[src/rtl/sdpram16_fifo_ctrl.sv]
// 16-deep FIFO controller for the SDPRAMB 16x2 distributed-RAM slice.
// Drives the slice write/read ports and registers the asynchronous read output.
module sdpram16_fifo_ctrl #(
  parameter int DW        = 2,
  parameter int AF_THRESH = 12,
  parameter int AE_THRESH = 2
) (
  input  logic          CLK,
  input  logic          RSTN,
  input  logic          FLUSH,
  input  logic          WR_EN,
  input  logic [DW-1:0] WR_DATA,
  input  logic          RD_EN,
  output logic [DW-1:0] RD_DATA,
  output logic          RD_VALID,
  output logic          FULL,
  output logic          EMPTY,
  output logic          ALMOST_FULL,
  output logic          ALMOST_EMPTY,
  output logic [4:0]    COUNT,
  output logic          OVF,
  output logic          UDF,
  output logic [3:0]    RAM_WAD,
  output logic [DW-1:0] RAM_WD,
  output logic          RAM_WRE,
  output logic [3:0]    RAM_RAD,
  input  logic [DW-1:0] RAM_F
);

  localparam logic [4:0] AF_LVL    = 5'(AF_THRESH);
  localparam logic [4:0] AE_LVL    = 5'(AE_THRESH);
  localparam logic [4:0] DEPTH     = 5'd16;

  logic [3:0]    wr_ptr_r;
  logic [3:0]    rd_ptr_r;
  logic [4:0]    count_r;
  logic [DW-1:0] rd_data_r;
  logic          rd_valid_r;
  logic          ovf_r;
  logic          udf_r;

  logic          full_s;
  logic          empty_s;
  logic          wr_acc_s;
  logic          rd_acc_s;
  logic [4:0]    count_nxt_s;

  // Occupancy flags and accept terms decoded from registered state only.
  always_comb begin
    full_s   = (count_r == DEPTH);
    empty_s  = (count_r == 5'd0);
    wr_acc_s = WR_EN & ~full_s & ~FLUSH;
    rd_acc_s = RD_EN & ~empty_s & ~FLUSH;
  end

  // Next occupancy: simultaneous accepted write and read cancel out.
  always_comb begin
    count_nxt_s = count_r;
    case ({wr_acc_s, rd_acc_s})
      2'b10:   count_nxt_s = count_r + 5'd1;
      2'b01:   count_nxt_s = count_r - 5'd1;
      default: count_nxt_s = count_r;
    endcase
  end

  // Pointer, occupancy and sticky error state.
  always_ff @(posedge CLK or negedge RSTN) begin
    if (!RSTN) begin
      wr_ptr_r <= 4'd0;
      rd_ptr_r <= 4'd0;
      count_r  <= 5'd0;
      ovf_r    <= 1'b0;
      udf_r    <= 1'b0;
    end else if (FLUSH) begin
      wr_ptr_r <= 4'd0;
      rd_ptr_r <= 4'd0;
      count_r  <= 5'd0;
      ovf_r    <= 1'b0;
      udf_r    <= 1'b0;
    end else begin
      if (wr_acc_s) begin
        wr_ptr_r <= wr_ptr_r + 4'd1;
      end
      if (rd_acc_s) begin
        rd_ptr_r <= rd_ptr_r + 4'd1;
      end
      count_r <= count_nxt_s;
      ovf_r   <= ovf_r | (WR_EN & full_s);
      udf_r   <= udf_r | (RD_EN & empty_s);
    end
  end

  // Output register replacing the slice Q flop; data survives FLUSH.
  always_ff @(posedge CLK or negedge RSTN) begin
    if (!RSTN) begin
      rd_data_r  <= '0;
      rd_valid_r <= 1'b0;
    end else begin
      rd_valid_r <= rd_acc_s;
      if (rd_acc_s) begin
        rd_data_r <= RAM_F;
      end
    end
  end

  // Slice drive and status outputs; write enable is held off during reset.
  always_comb begin
    RAM_WRE      = wr_acc_s & RSTN;
    RAM_WAD      = wr_ptr_r;
    RAM_WD       = WR_DATA;
    RAM_RAD      = rd_ptr_r;
    RD_DATA      = rd_data_r;
    RD_VALID     = rd_valid_r;
    COUNT        = count_r;
    FULL         = full_s;
    EMPTY        = empty_s;
    ALMOST_FULL  = (count_r >= AF_LVL);
    ALMOST_EMPTY = (count_r <= AE_LVL);
    OVF          = ovf_r;
    UDF          = udf_r;
  end

endmodule

[config.mk]
export PLATFORM = asap7
export DESIGN_NAME = sdpram16_fifo_ctrl
export DESIGN_NICKNAME = d
export VERILOG_FILES = /design/src/rtl/sdpram16_fifo_ctrl.sv
export SDC_FILE = /design/constraint.sdc
export NUM_CORES = 1
export LEC_CHECK = 0
export BUFFER_PORTS_ARGS = -buffer_cell BUFx2_ASAP7_75t_R
export CORE_MARGIN = 2
export CORE_UTILIZATION = 25
export CORNER = BC
export DETAILED_ROUTE_END_ITERATION = 12
export PLACE_DENSITY = 0.52
export REMOVE_ABC_BUFFERS = 1
export SLEW_MARGIN = 20
export SYNTH_ARGS = -nofsm -noshare
export SYNTH_HDL_FRONTEND = slang
export SYNTH_SLANG_ARGS = --single-unit
[constraint.sdc]
# times in ps, capacitances in fF
create_clock -name CLK -period 450 [get_ports CLK]
set_input_delay 67.5 -clock CLK [delete_from_list [all_inputs] [get_ports CLK]]
set_output_delay 67.5 -clock CLK [all_outputs]
set_load 2 [all_outputs]
# After elaboration in Yosys (flattened, before gate mapping)
# Cells that the tools add are included.
word_totals:
  ff_bits: 18
  latch_bits: 0
  ram_bits: 0
  romBits: 0
  inputBits: 9
  out_inout_bits: 25
  wordCells: 40
  memories: 0
op_classes:
  add_sub_neg: 4
  multipliers: 0
  n_div: 0
  order_cmp: 2
  eq_ne: 3
  shift: 0
  muxes: 8
  n_bitwise: 12
  reduce_logical: 4
op_table:
  columns: ["cell", "count"]
  rows:
  - ["2-to-1 mux 4 bit", 4]
  - ["one-hot mux 5 bit (2 select lines)", 1]
  - ["adder 4 x 1 -> 4 bit, second input constant", 2]
  - ["bitwise AND 1 bit", 7]
  - ["adder 5 x 1 -> 5 bit, second input constant", 1]
  - ["== test 5 bit, second input constant", 1]
  - ["greater-or-equal comparator 5 x 4 -> 1 bit, second input constant", 1]
  - ["<= comparator 5 x 2 -> 1 bit, second input constant", 1]
  - ["logical NOT 5 bit", 1]
  - ["2-to-1 mux 5 bit", 1]
  - ["subtractor 5 x 1 -> 5 bit, second input constant", 1]
  - ["nonzero test 2 bit", 2]
  - ["NOT 1 bit", 3]
  - ["nonzero test 3 bit", 1]
  - ["== test 2 x 1 -> 1 bit, second input constant", 1]
  - ["== test 2 bit, second input constant", 1]
  - ["2-to-1 mux 1 bit", 2]
  - ["OR 1 bit", 2]

# Depth between registers and ports, before layout
# Gate-level depths: netlist of the first run.
logic_depth:
  depth_word: 7
  ltp_mapped: 11

# Least setup slack after synthesis of the first run
# OpenSTA, ideal clock, no wires.
synth_timing:
  path_kind: "register to register"
  from: "register count_r[2] (netlist: COUNT[2])"
  to: "register count_r[3] (netlist: COUNT[3])"
  setup_time_ps: 5.2
  arrival_time_ps: 292.0
  t_required_ps: 444.8
  slack_ps: 152.8
  path_stages_with_launch: 12
  n_path_buf: 2
  period_less_slack_ps: 297.2
  cell_sequence: "DFFASRHQNx1 BUFx3 AND5x2 OR3x1 BUFx6f NOR2x1 FAx1 FAx1 OR4x2 OA21x2 OA21x2 OA21x2"
synth_between:
  elab_chain_cells: 7
  word_cells_on_any_way: 15
  classes_between: "add/sub: 2; eq/ne: 3; mux: 2; bitwise: 6; reduce/logical: 2"
synth_lines:
  columns: ["item", "line", "source"]
  rows:
  - ["start, declared", "36", "logic [4:0] count_r;"]
  - ["start signal, assigned", "87", "count_r <= count_nxt_s;"]
  - ["logical NOT 5 bit *", "51", "empty_s = (count_r == 5'd0);"]
  - ["via EMPTY", "17", "output logic EMPTY,"]
  - ["NOT 1 bit *", "53", "rd_acc_s = RD_EN & ~empty_s & ~FLUSH;"]
  - ["bitwise AND 1 bit * (2 in series)", "53", null]
  - ["== test 2 x 1 -> 1 bit / == test 2 bit (equally long branches)", "59", "case ({wr_acc_s, rd_acc_s})"]
  - ["one-hot mux 5 bit (2 select lines)", "59", null]
  - ["2-to-1 mux 5 bit", "74", "end else if (FLUSH) begin"]
# The timed path passes the listed nets; every way through them passes the cells marked *.
# A chain may end at the register's enable or synchronous reset.

# Final worst setup path of the first run
layout_timing:
  from: "register count_r[2] (netlist: COUNT[2])"
  to: "register count_r[3] (netlist: COUNT[3])"
layout_between:
  elab_chain_cells: 7
  word_cells_on_any_way: 15
  classes_between: "add/sub: 2; eq/ne: 3; mux: 2; bitwise: 6; reduce/logical: 2"
layout_lines:
  columns: ["item", "line"]
  rows:
  - ["== test 5 bit / logical NOT 5 bit (equally long branches)", "50, 51"]
  - ["NOT 1 bit, on equally long branches", "52, 53"]
  - ["bitwise AND 1 bit, on equally long branches (2 in series)", "52, 53"]
  - ["== test 2 x 1 -> 1 bit / == test 2 bit (equally long branches)", "59"]
  - ["one-hot mux 5 bit (2 select lines)", "59"]
  - ["2-to-1 mux 5 bit", "74"]
# Parallel ways exist; a longest one is shown, timed or not.

==> summary.md, run 1 <==
| Metric | Value |
|---|---|
| Status | finished, final reports clean |
| Reg2reg start | COUNT[2] |
| Critical Path End | COUNT[3] |
| Avg Cell Area, Syn | 0.135 sq um |
| Slew HR | 78.0% |
| CTS Buf Count | 3 |
| M4 wire len | 43 um |
| Ant diodes | 0 |
| YS warnings | 1 |
| Max clock buf depth | 2 |
| Length of routed wiring on M2 | 152 um |
| Final Skew | 2.97 ps |
| Startpoint Class | flop |
| Max-cap check violation count | 0 |
| Wire per inst | 1.69 um |
| CP Class | flop to flop |
| Core area | 66.5 sq um |
| Total Nets Final | 180 |
| CP most frequent cell | OA21x2 |
| WL final | 386 um |
| Multi-input gate area | 8.02 sq um |
| Crit end category | flop |
| CP top delay family | simple AND/OR/NAND/NOR gates |
| GRT Total Usage | 3.08% |
| Share of layout cells above drive strength 1 | 38.7% |
| Row Count | 30 |
| Sequential-to-total area share from yosys stat | 39.7% |
| Worst-Skew Late Latency | 34 ps |
| Post-CTS Setup Inserts | 0 |
| Util after Layout | 31.9% |
| First-pass iteration count of the detailed router | 2 |
| Pre-CTS setup slack | 115 ps |
| Yosys reg bits | 18 |
| Hold Crit Class | primary input to asynchronous set/reset pin |
| Seq. cell area | 6.82 sq um |
| WP buf/inv | 0 |
| First-pass GRT wire length | 599 um |
| Mapped cell area | 17.2 sq um |
| Netlist cell types | 33 |
| Die X | 12.3 um |
| Syn Inst Count | 127 |
| Largest net degree at the start of global routing | 20 |
| Cell depth of the worst setup path | 9 |
| Area Overhead vs Synth | 23.6% |
| Initial core utilization | 25.8% |
| Minimum clock period | 338 ps |
| Clock root buffer | BUFx2 |
| Height of the die | 12.3 um |
| Critical Path AT | 369 ps |
| Clock sink total | 18 |
| Critical Path, Cell by Cell | AND5x2, OR3x1, NOR2x1, FAx1, FAx1, OR4x2, OA21x2, OA21x2, OA21x2 |
| CTS H-tree lvls | 1 |
| Peak Freq | 2960 MHz |
| Die area | 151 sq um |
| Ports | 34 |
| Crit path from | COUNT[2] |
| Worst path max stage delay | 68 ps |
| Dominant synthesized flop cell | DFFASRHQNx1 |
| IO buf count | 29 |
| DR top layer | M5 |
| Final hold vios | 0 |
| Pwr per Cell Area | 13400 nW/um^2 |
| Setup_tns | 0 ps |
| Worst path required time | 481 ps |
| Fin. max-slew vios | 0 |
| Crit-path max FO | 8 |
| Total design power | 284 uW |
| Worst R2R Path Depth | 9 |
| RSZ-0062 raised after global routing | false |
| Hold slack | 37.8 ps |
| Vias in the first global route | 1141 |
| Fill count | 360 |
| WL M3 | 173 um |
| Maximum VDD drop | 2270 uV |
| DRC errors left | 0 |
| Final HPWL DP | 299 um |
| Critical Path Slowest Stage Cell | DFFASRHQNx1 |
| DR vias/cell | 5.50 |
| TritonCTS clock tree | built |
| P_leak | 0.0108 uW |
| Final period utilization | 75.2% |
| Gpl congestion | 0.532 |
| Vias | 1254 |
| Post-DRT Antenna Nets | 0 |
| Final setup margin | 112 ps |
| Setup-failing EPs final | 0 |
| Synth async-reset ratio | 100% |
| Reg clk slew, reported paths | 24 ps |
| CTS resizes | 0 |
| Global route overflow | 0 |
| Terminus of the critical flop-to-flop path | COUNT[3] |
| CTS Hold Buffers Added | 0 |
| Worst-margin pin slew | 70.4 ps |
| DRT iter0 DRCs | 58 |
| Reg-to-reg slack, setup | 112 ps |
## flip-flops by register name, indices dropped and copies added (netlist names)
name,count
RAM_WAD,4
UDF,1
OVF,1
RD_DATA,2
RAM_RAD,4
COUNT,5
RD_VALID,1
## cells in the final DEF, fill, tap and decap left out, types with 2 or more instances in the layout
cell         count
AO32x1           2
NAND2x1          2
XNOR2x2          2
AND2x2           8
OR3x4            6
FAx1             2
AND3x1           7
OA21x2           6
INVx1           26
OR4x2            2
OR5x1            2
OR3x1            4
OAI21x1          6
TIEHIx1         18
NOR2x1           5
DFFASRHQNx1     18
AO21x1           7
BUFx2           32
## Yosys cell counts (3+ instances only)
master | n | area share [%]
INVx1 | 26 | 6.6
AO21x1 | 7 | 3.6
DFFASRHQNx1 | 18 | 40
NOR2x1 | 5 | 2.5
BUFx6f | 3 | 2.5
OR3x1 | 4 | 2.0
AND2x2 | 8 | 4.1
OR3x4 | 6 | 4.6
OAI21x1 | 6 | 4.1
OA21x2 | 6 | 3.6
AND3x1 | 7 | 3.6
BUFx2 | 3 | 1.3
## cell families after synthesis
family / synth area share [%]
simple gates: 25.7
buf+inv: 13.3
compound gates: 16.7
flops: 39.7
xor+xnor: 1.87
fa+ha+maj: 2.38
other cells: 0.255
## where the power goes
| group | internal (uW) | switching [uW] |
|---|---|---|
| clock | 19.0 | 19.6 |
| combinational | 77.3 | 83.9 |
| sequential | 64.9 | 18.9 |
| total | 161 | 122 |
## metal layers
layer  vias up  track usage (%)
M1         473                -
M6           0                0
M4          20             1.82
M5           0             1.00
M3          67             5.63
M7           -                0
M2         694             6.65
## worst min-delay path by stage
stage                         from  endpoint  slack [ps]  cells after the start
after floorplan           COUNT[1]  COUNT[1]          43                      1
after global placement    COUNT[1]  COUNT[1]          47                      1
after detailed placement  COUNT[1]  COUNT[1]          47                      1
after CTS                     RSTN  COUNT[2]          39                      1
after global routing          RSTN  COUNT[2]          37                      1
final                         RSTN  COUNT[2]          38                      1
## metrics by stage
step,area (sq um),instances
final,21.2,228
after global routing,21.2,228
after CTS,21.2,228
after detailed placement,20.8,224
after global placement,20.8,224
after floorplan,17.0,135
## cell type report
cell class              count  area share [%]
clock buffers               4            1.85
inverters                  28            6.32
multi-input cells          71            37.8
flip-flops and latches     18            32.1
well taps                  60            8.24
tie cells                  18            3.71
repair buffers             29            9.96
Power figures use the tool's default switching activity.
==> inputs of run 2 (changes only) <==
- clock period: 450 -> 350 ps (I/O delays scaled with it)
==> summary.md, run 2 (synthesized netlist as in run 1, its figures left out) <==
| Metric | Value |
|---|---|
| Hold Crit Class | primary input to asynchronous set/reset pin |
| CTS Hold Buffers Added | 0 |
| Die X | 12.3 um |
| GRT Total Usage | 2.95% |
| Worst-Skew Late Latency | 33 ps |
| Clock sink total | 18 |
| Crit end category | flop |
| DR vias/cell | 5.46 |
| Share of layout cells above drive strength 1 | 38.7% |
| Reg-to-reg slack, setup | 54 ps |
| First-pass GRT wire length | 575 um |
| Height of the die | 12.3 um |
| Gpl congestion | 0.522 |
| Post-DRT Antenna Nets | 0 |
| Util after Layout | 31.8% |
| Clk network pwr share | 10.0% |
| Largest net degree at the start of global routing | 20 |
| Startpoint Class | flop |
| Ant diodes | 0 |
| Setup-failing EPs final | 0 |
| DRT iter0 DRCs | 21 |
| RSZ-0062 raised after global routing | false |
| Clock root buffer | BUFx2 |
| P_leak | 0.0108 uW |
| Most frequent cells in the layout | 32 x BUFx2, 26 x INVx1, 18 x DFFASRHQNx1, 18 x TIEHIx1, 8 x AND2x2 |
| Total Nets Final | 181 |
| Row Count | 30 |
| CP Class | flop to flop |
| Switching Fraction | 44.0% |
| Commonest non-fill, non-tap cell in the layout | BUFx2 |
| Max-cap check violation count | 0 |
| Vias | 1244 |
| Fin. max-slew vios | 0 |
| Worst-margin pin slew | 61.9 ps |
| Part of the power in registers | 30.7% |
| Critical Path AT | 326 ps |
| Crit-path max FO | 8 |
| Final hold vios | 0 |
| Status | finished, final reports clean |
| Minimum clock period | 296 ps |
| Final HPWL DP | 288 um |
| CTS Buf Count | 3 |
| TritonCTS clock tree | built |
| Reg2reg start | COUNT[2] |
| Worst R2R Path Depth | 9 |
| Pwr per Cell Area | 16500 nW/um^2 |
| Maximum VDD drop | 2480 uV |
| Post-CTS Setup Inserts | 0 |
| DRC errors left | 0 |
| CTS resizes | 0 |
| WL final | 360 um |
| Reg clk slew, reported paths | 22 ps |
| P_sw | 153 uW |
| Slew HR | 80.6% |
| Final Skew | 2.69 ps |
| Vias in the first global route | 1110 |
| Die area | 151 sq um |
| Area Overhead vs Synth | 23.1% |
| Max clock buf depth | 2 |
| Largest register FFs | 5 |
| IO buf count | 29 |
| Wire per inst | 1.58 um |
| First-pass iteration count of the detailed router | 2 |
| Core area | 66.5 sq um |
| Final period utilization | 84.7% |
| Int Pwr | 195 uW |
| Worst path required time | 380 ps |
| Terminus of the critical flop-to-flop path | COUNT[3] |
| Global route overflow | 0 |
| Initial core utilization | 25.8% |
| Comb pwr share | 59.3% |
| Setup_tns | 0 ps |
| Peak Freq | 3370 MHz |
| CTS H-tree lvls | 1 |
| Ports | 34 |
-- run 2: changes by cell type in the layout (fill, tap and decap cells not counted) --
cell / delta
BUFx3: +1
BUFx8: -1
-- run 2: worst max-delay path: stages, from the launching register on --
cell,delay (ps)
DFFASRHQNx1,68
AND5x2,38
OR3x1,18
NOR2x1,22
FAx1,35
FAx1,30
OR4x2,35
OA21x2,13
OA21x2,16
OA21x2,16
-- run 2: through the flow --
stage / worst slack [ps] / power, uW / instances / cell area, sq um / hold WS, ps
2_1_floorplan: 28.9 / 263 / 135 / 17.0 / 35.6
3_5_place_dp: 58.9 / 318 / 225 / 20.9 / 46.3
5_1_grt: 45.5 / 365 / 228 / 21.1 / 24.5
3_3_place_gp: 60.7 / 320 / 225 / 20.9 / 46.8
6_report: 53.5 / 349 / 228 / 21.1 / 24.7
4_1_cts: 54.6 / 354 / 228 / 21.1 / 24.3
-- run 2: power by group through the flow --
stage	registers (uW)	logic, uW	clock network, uW
3_5_place_dp	110	208	0
3_3_place_gp	109	211	0
6_report	107	207	34.8
4_1_cts	107	210	36.8
2_1_floorplan	106	157	0
5_1_grt	109	218	38.5
-- run 2: how the worst max path moves through the flow --
stage                     startpoint       end  slack [ps]  depth (start not counted)
final                       COUNT[2]  COUNT[3]          54                          9
after global routing        COUNT[2]  COUNT[3]          46                          9
after CTS                   COUNT[2]  COUNT[3]          55                          9
after detailed placement    COUNT[2]  COUNT[3]          59                          9
after global placement      COUNT[2]  COUNT[3]          61                          9
after floorplan             COUNT[2]  COUNT[3]          29                          9
-- run 2: cell type report --
cell class / count / area [sq um]
tie: 18 / 0.787
multi-input combinational: 71 / 8.02
inverter: 28 / 1.34
sequential: 18 / 6.82
tap: 60 / 1.75
timing repair buffer: 30 / 2.20
clock buffer: 3 / 0.219
fill: 328 / 45.3
-- run 2: routing by layer --
layer	up-vias	global-route usage, %	wire (um)
M5	0	0.949	14
M6	0	0	0
M7	-	0	0
M2	678	6.68	145
M3	72	5.13	155
M1	474	-	-
M4	20	1.80	45
==> inputs of run 3 (changes only) <==
- ABC_AREA: not set -> 1
- PLACE_DENSITY: 0.52 -> 0.54
- clock period: 350 -> 250 ps (I/O delays scaled with it)
==> summary.md, run 3 <==
| Metric | Value |
|---|---|
| Die area | 143 sq um |
| Final HPWL DP | 282 um |
| Commonest non-fill, non-tap cell in the layout | BUFx2 |
| Crit end category | flop |
| Crit-path max FO | 5 |
| Pwr per Cell Area | 26700 nW/um^2 |
| Hold Crit Class | primary input to asynchronous set/reset pin |
| Setup_tns | 0 ps |
| Synth async-reset ratio | 100% |
| Seq. cell area | 6.82 sq um |
| Switching Fraction | 45.4% |
| Setup-failing EPs final | 0 |
| RSZ-0062 raised after global routing | false |
| Post-DRT Antenna Nets | 0 |
| Height of the die | 12.0 um |
| Max-cap check violation count | 0 |
| Vias | 1088 |
| DRC errors left | 0 |
| Gpl congestion | 0.507 |
| Avg Cell Area, Syn | 0.136 sq um |
| Startpoint Class | flop |
| Minimum clock period | 237 ps |
| DR vias/cell | 4.86 |
| Wire per inst | 1.48 um |
| Core area | 59.6 sq um |
| CP Class | flop to flop |
| Ant diodes | 0 |
| Yosys top cell by area | DFFASRHQNx1 |
| Mapped cell area | 15.8 sq um |
| TritonCTS clock tree | built |
| Reg2reg start | COUNT[1] |
| Total Nets Final | 180 |
| Clk network pwr share | 12.4% |
| Comb pwr share | 60.1% |
| Worst-Skew Late Latency | 34 ps |
| Placed inst area | 20.5 sq um |
| Worst R2R Path Depth | 9 |
| Critical Path AT | 260 ps |
| IO buf count | 29 |
| Fill count | 303 |
| P_sw | 253 uW |
| CTS resizes | 0 |
| Max clock buf depth | 2 |
| Largest net degree at the start of global routing | 20 |
| Clock root buffer | BUFx2 |
| Part of the power in registers | 27.5% |
| WL M3 | 145 um |
| CTS H-tree lvls | 1 |
| Top-area cell type share of the netlist area | 43.2% |
| Slew HR | 79.3% |
| Post-CTS Setup Inserts | 0 |
| Post-synth top cells | 20 x INVx1, 18 x DFFASRHQNx1, 10 x NAND2x1 |
| Non-Filler Instances | 224 |
| Design Area, Final | 20.9 sq um |
| Int Pwr | 305 uW |
| CTS Buf Count | 3 |
| First-pass GRT wire length | 519 um |
| Syn Inst Count | 116 |
| Final period utilization | 94.9% |
| Util after Layout | 35.1% |
| Netlist cell types | 24 |
| Worst path required time | 273 ps |
| Terminus of the critical flop-to-flop path | COUNT[3] |
| Final Skew | 2.69 ps |
| Maximum VDD drop | 4190 uV |
| Peak Freq | 4220 MHz |
| Die X | 12.0 um |
| Length of routed wiring on M2 | 143 um |
| First-pass iteration count of the detailed router | 2 |
| Area Overhead vs Synth | 32.3% |
| Top cells by area, synth | DFFASRHQNx1 43%, OAI21x1 6.6%, INVx1 5.5% |
| Row Count | 28 |
| Initial core utilization | 26.5% |
| YS warnings | 1 |
| Fin. max-slew vios | 0 |
| Yosys reg bits | 18 |
| Final hold vios | 0 |
| Final setup margin | 12.9 ps |
| Reg-to-reg slack, setup | 13 ps |
| M4 wire len | 33 um |
| CTS Hold Buffers Added | 0 |
| Most frequent cells in the layout | 32 x BUFx2, 20 x INVx1, 18 x DFFASRHQNx1, 18 x TIEHIx1, 10 x NAND2x1 |
| Reg clk slew, reported paths | 24 ps |
| Status | finished, final reports clean |
| Share of layout cells above drive strength 1 | 35.7% |
| DRT iter0 DRCs | 30 |
| Sequential-to-total area share from yosys stat | 43.2% |
| Cell with the most instances after synthesis | INVx1 |
| Clock sink total | 18 |
| Pre-CTS setup slack | 13.7 ps |
| Vias in the first global route | 1008 |
| WL final | 332 um |
| Multi-input gate area | 7.49 sq um |
| Largest register FFs | 5 |
| Dominant synthesized flop cell | DFFASRHQNx1 |
| Ports | 34 |
| Post-Place Cells | 220 |
| Worst-margin pin slew | 66.1 ps |
| GRT Total Usage | 2.92% |
| Global route overflow | 0 |
| P_leak | 0.0101 uW |
-- run 3: cell count changes in the layout (fill, tap and decap cells not counted), moves of 3 or more --
| cell | change |
|---|---|
| OR3x4 | -6 |
| AND2x2 | -3 |
| BUFx3 | +4 |
| OR3x1 | -3 |
| XOR2x2 | +3 |
| NAND2x1 | +8 |
| AOI21x1 | +4 |
| AND3x1 | -3 |
| NAND2x2 | +4 |
| INVx1 | -6 |
| OA21x2 | -4 |
| OAI21x1 | +3 |
| OR4x1 | +3 |
-- run 3: per-layer routing --
metal | global-route usage [%] | part of all wire, %
M5 | 0.558 | 3.0
M4 | 1.86 | 9.9
M6 | 0 | 0
M7 | 0 | 0
M3 | 5.26 | 44
M2 | 6.63 | 43
-- run 3: how the worst max path moves through the flow --
| stage | endpoint | slack [ps] | cells past startpoint | start |
|---|---|---|---|---|
| floorplan | COUNT[3] | -18 | 9 | COUNT[2] |
| global placement | COUNT[3] | 15 | 11 | FLUSH |
| detailed placement | COUNT[3] | 14 | 9 | COUNT[1] |
| CTS | COUNT[3] | 12 | 9 | COUNT[1] |
| global route | COUNT[3] | 4 | 9 | COUNT[3] |
| finish | COUNT[3] | 13 | 9 | COUNT[1] |
-- run 3: through the flow --
stage | power, uW | hold WS [ps]
after detailed placement | 498 | 38.1
after floorplan | 403 | 20.6
after global routing | 584 | 6.96
final | 558 | 7.43
after CTS | 567 | 8.64
after global placement | 499 | 38.1
-- run 3: worst max-delay path, stage by stage, from the launching register on --
cell         delay [ps]
DFFASRHQNx1          56
NAND2x2              21
NOR2x2               15
AOI21x1              17
NOR2x2               11
FAx1                 26
FAx1                 22
XOR2x2               30
XOR2x2               20
OAI21x1               9
-- run 3: power by group through the flow --
stage,sequential [uW],combinational [uW],clock [uW]
finish,154,336,69.2
CTS,154,342,71.9
detailed placement,156,341,0
global route,156,355,73.8
floorplan,158,246,0
global placement,157,342,0
-- run 3: area by class of cell --
class	instances	share of cell area [%]
Timing Repair Buffer	34	12.2
Inverter	25	5.86
Sequential cell	18	32.6
Multi-Input combinational cell	69	35.8
Tap cell	56	7.81
Clock buffer	4	1.88
Tie cell	18	3.77
-- run 3: kinds of logic (layout without fill, tap and decap cells) --
group | Yosys count | after routing | share of synthesized area, %
DFF | 18 | 18 | 43.2
xor gates and xnor gates | 3 | 3 | 3.04
other | 1 | 18 | 0.277
adders and majority gates | 2 | 2 | 2.58
and+or+nand+nor | 38 | 38 | 24.4
AOI/OAI and AO/OA | 26 | 26 | 17.3
buffers and inverters | 28 | 63 | 9.13
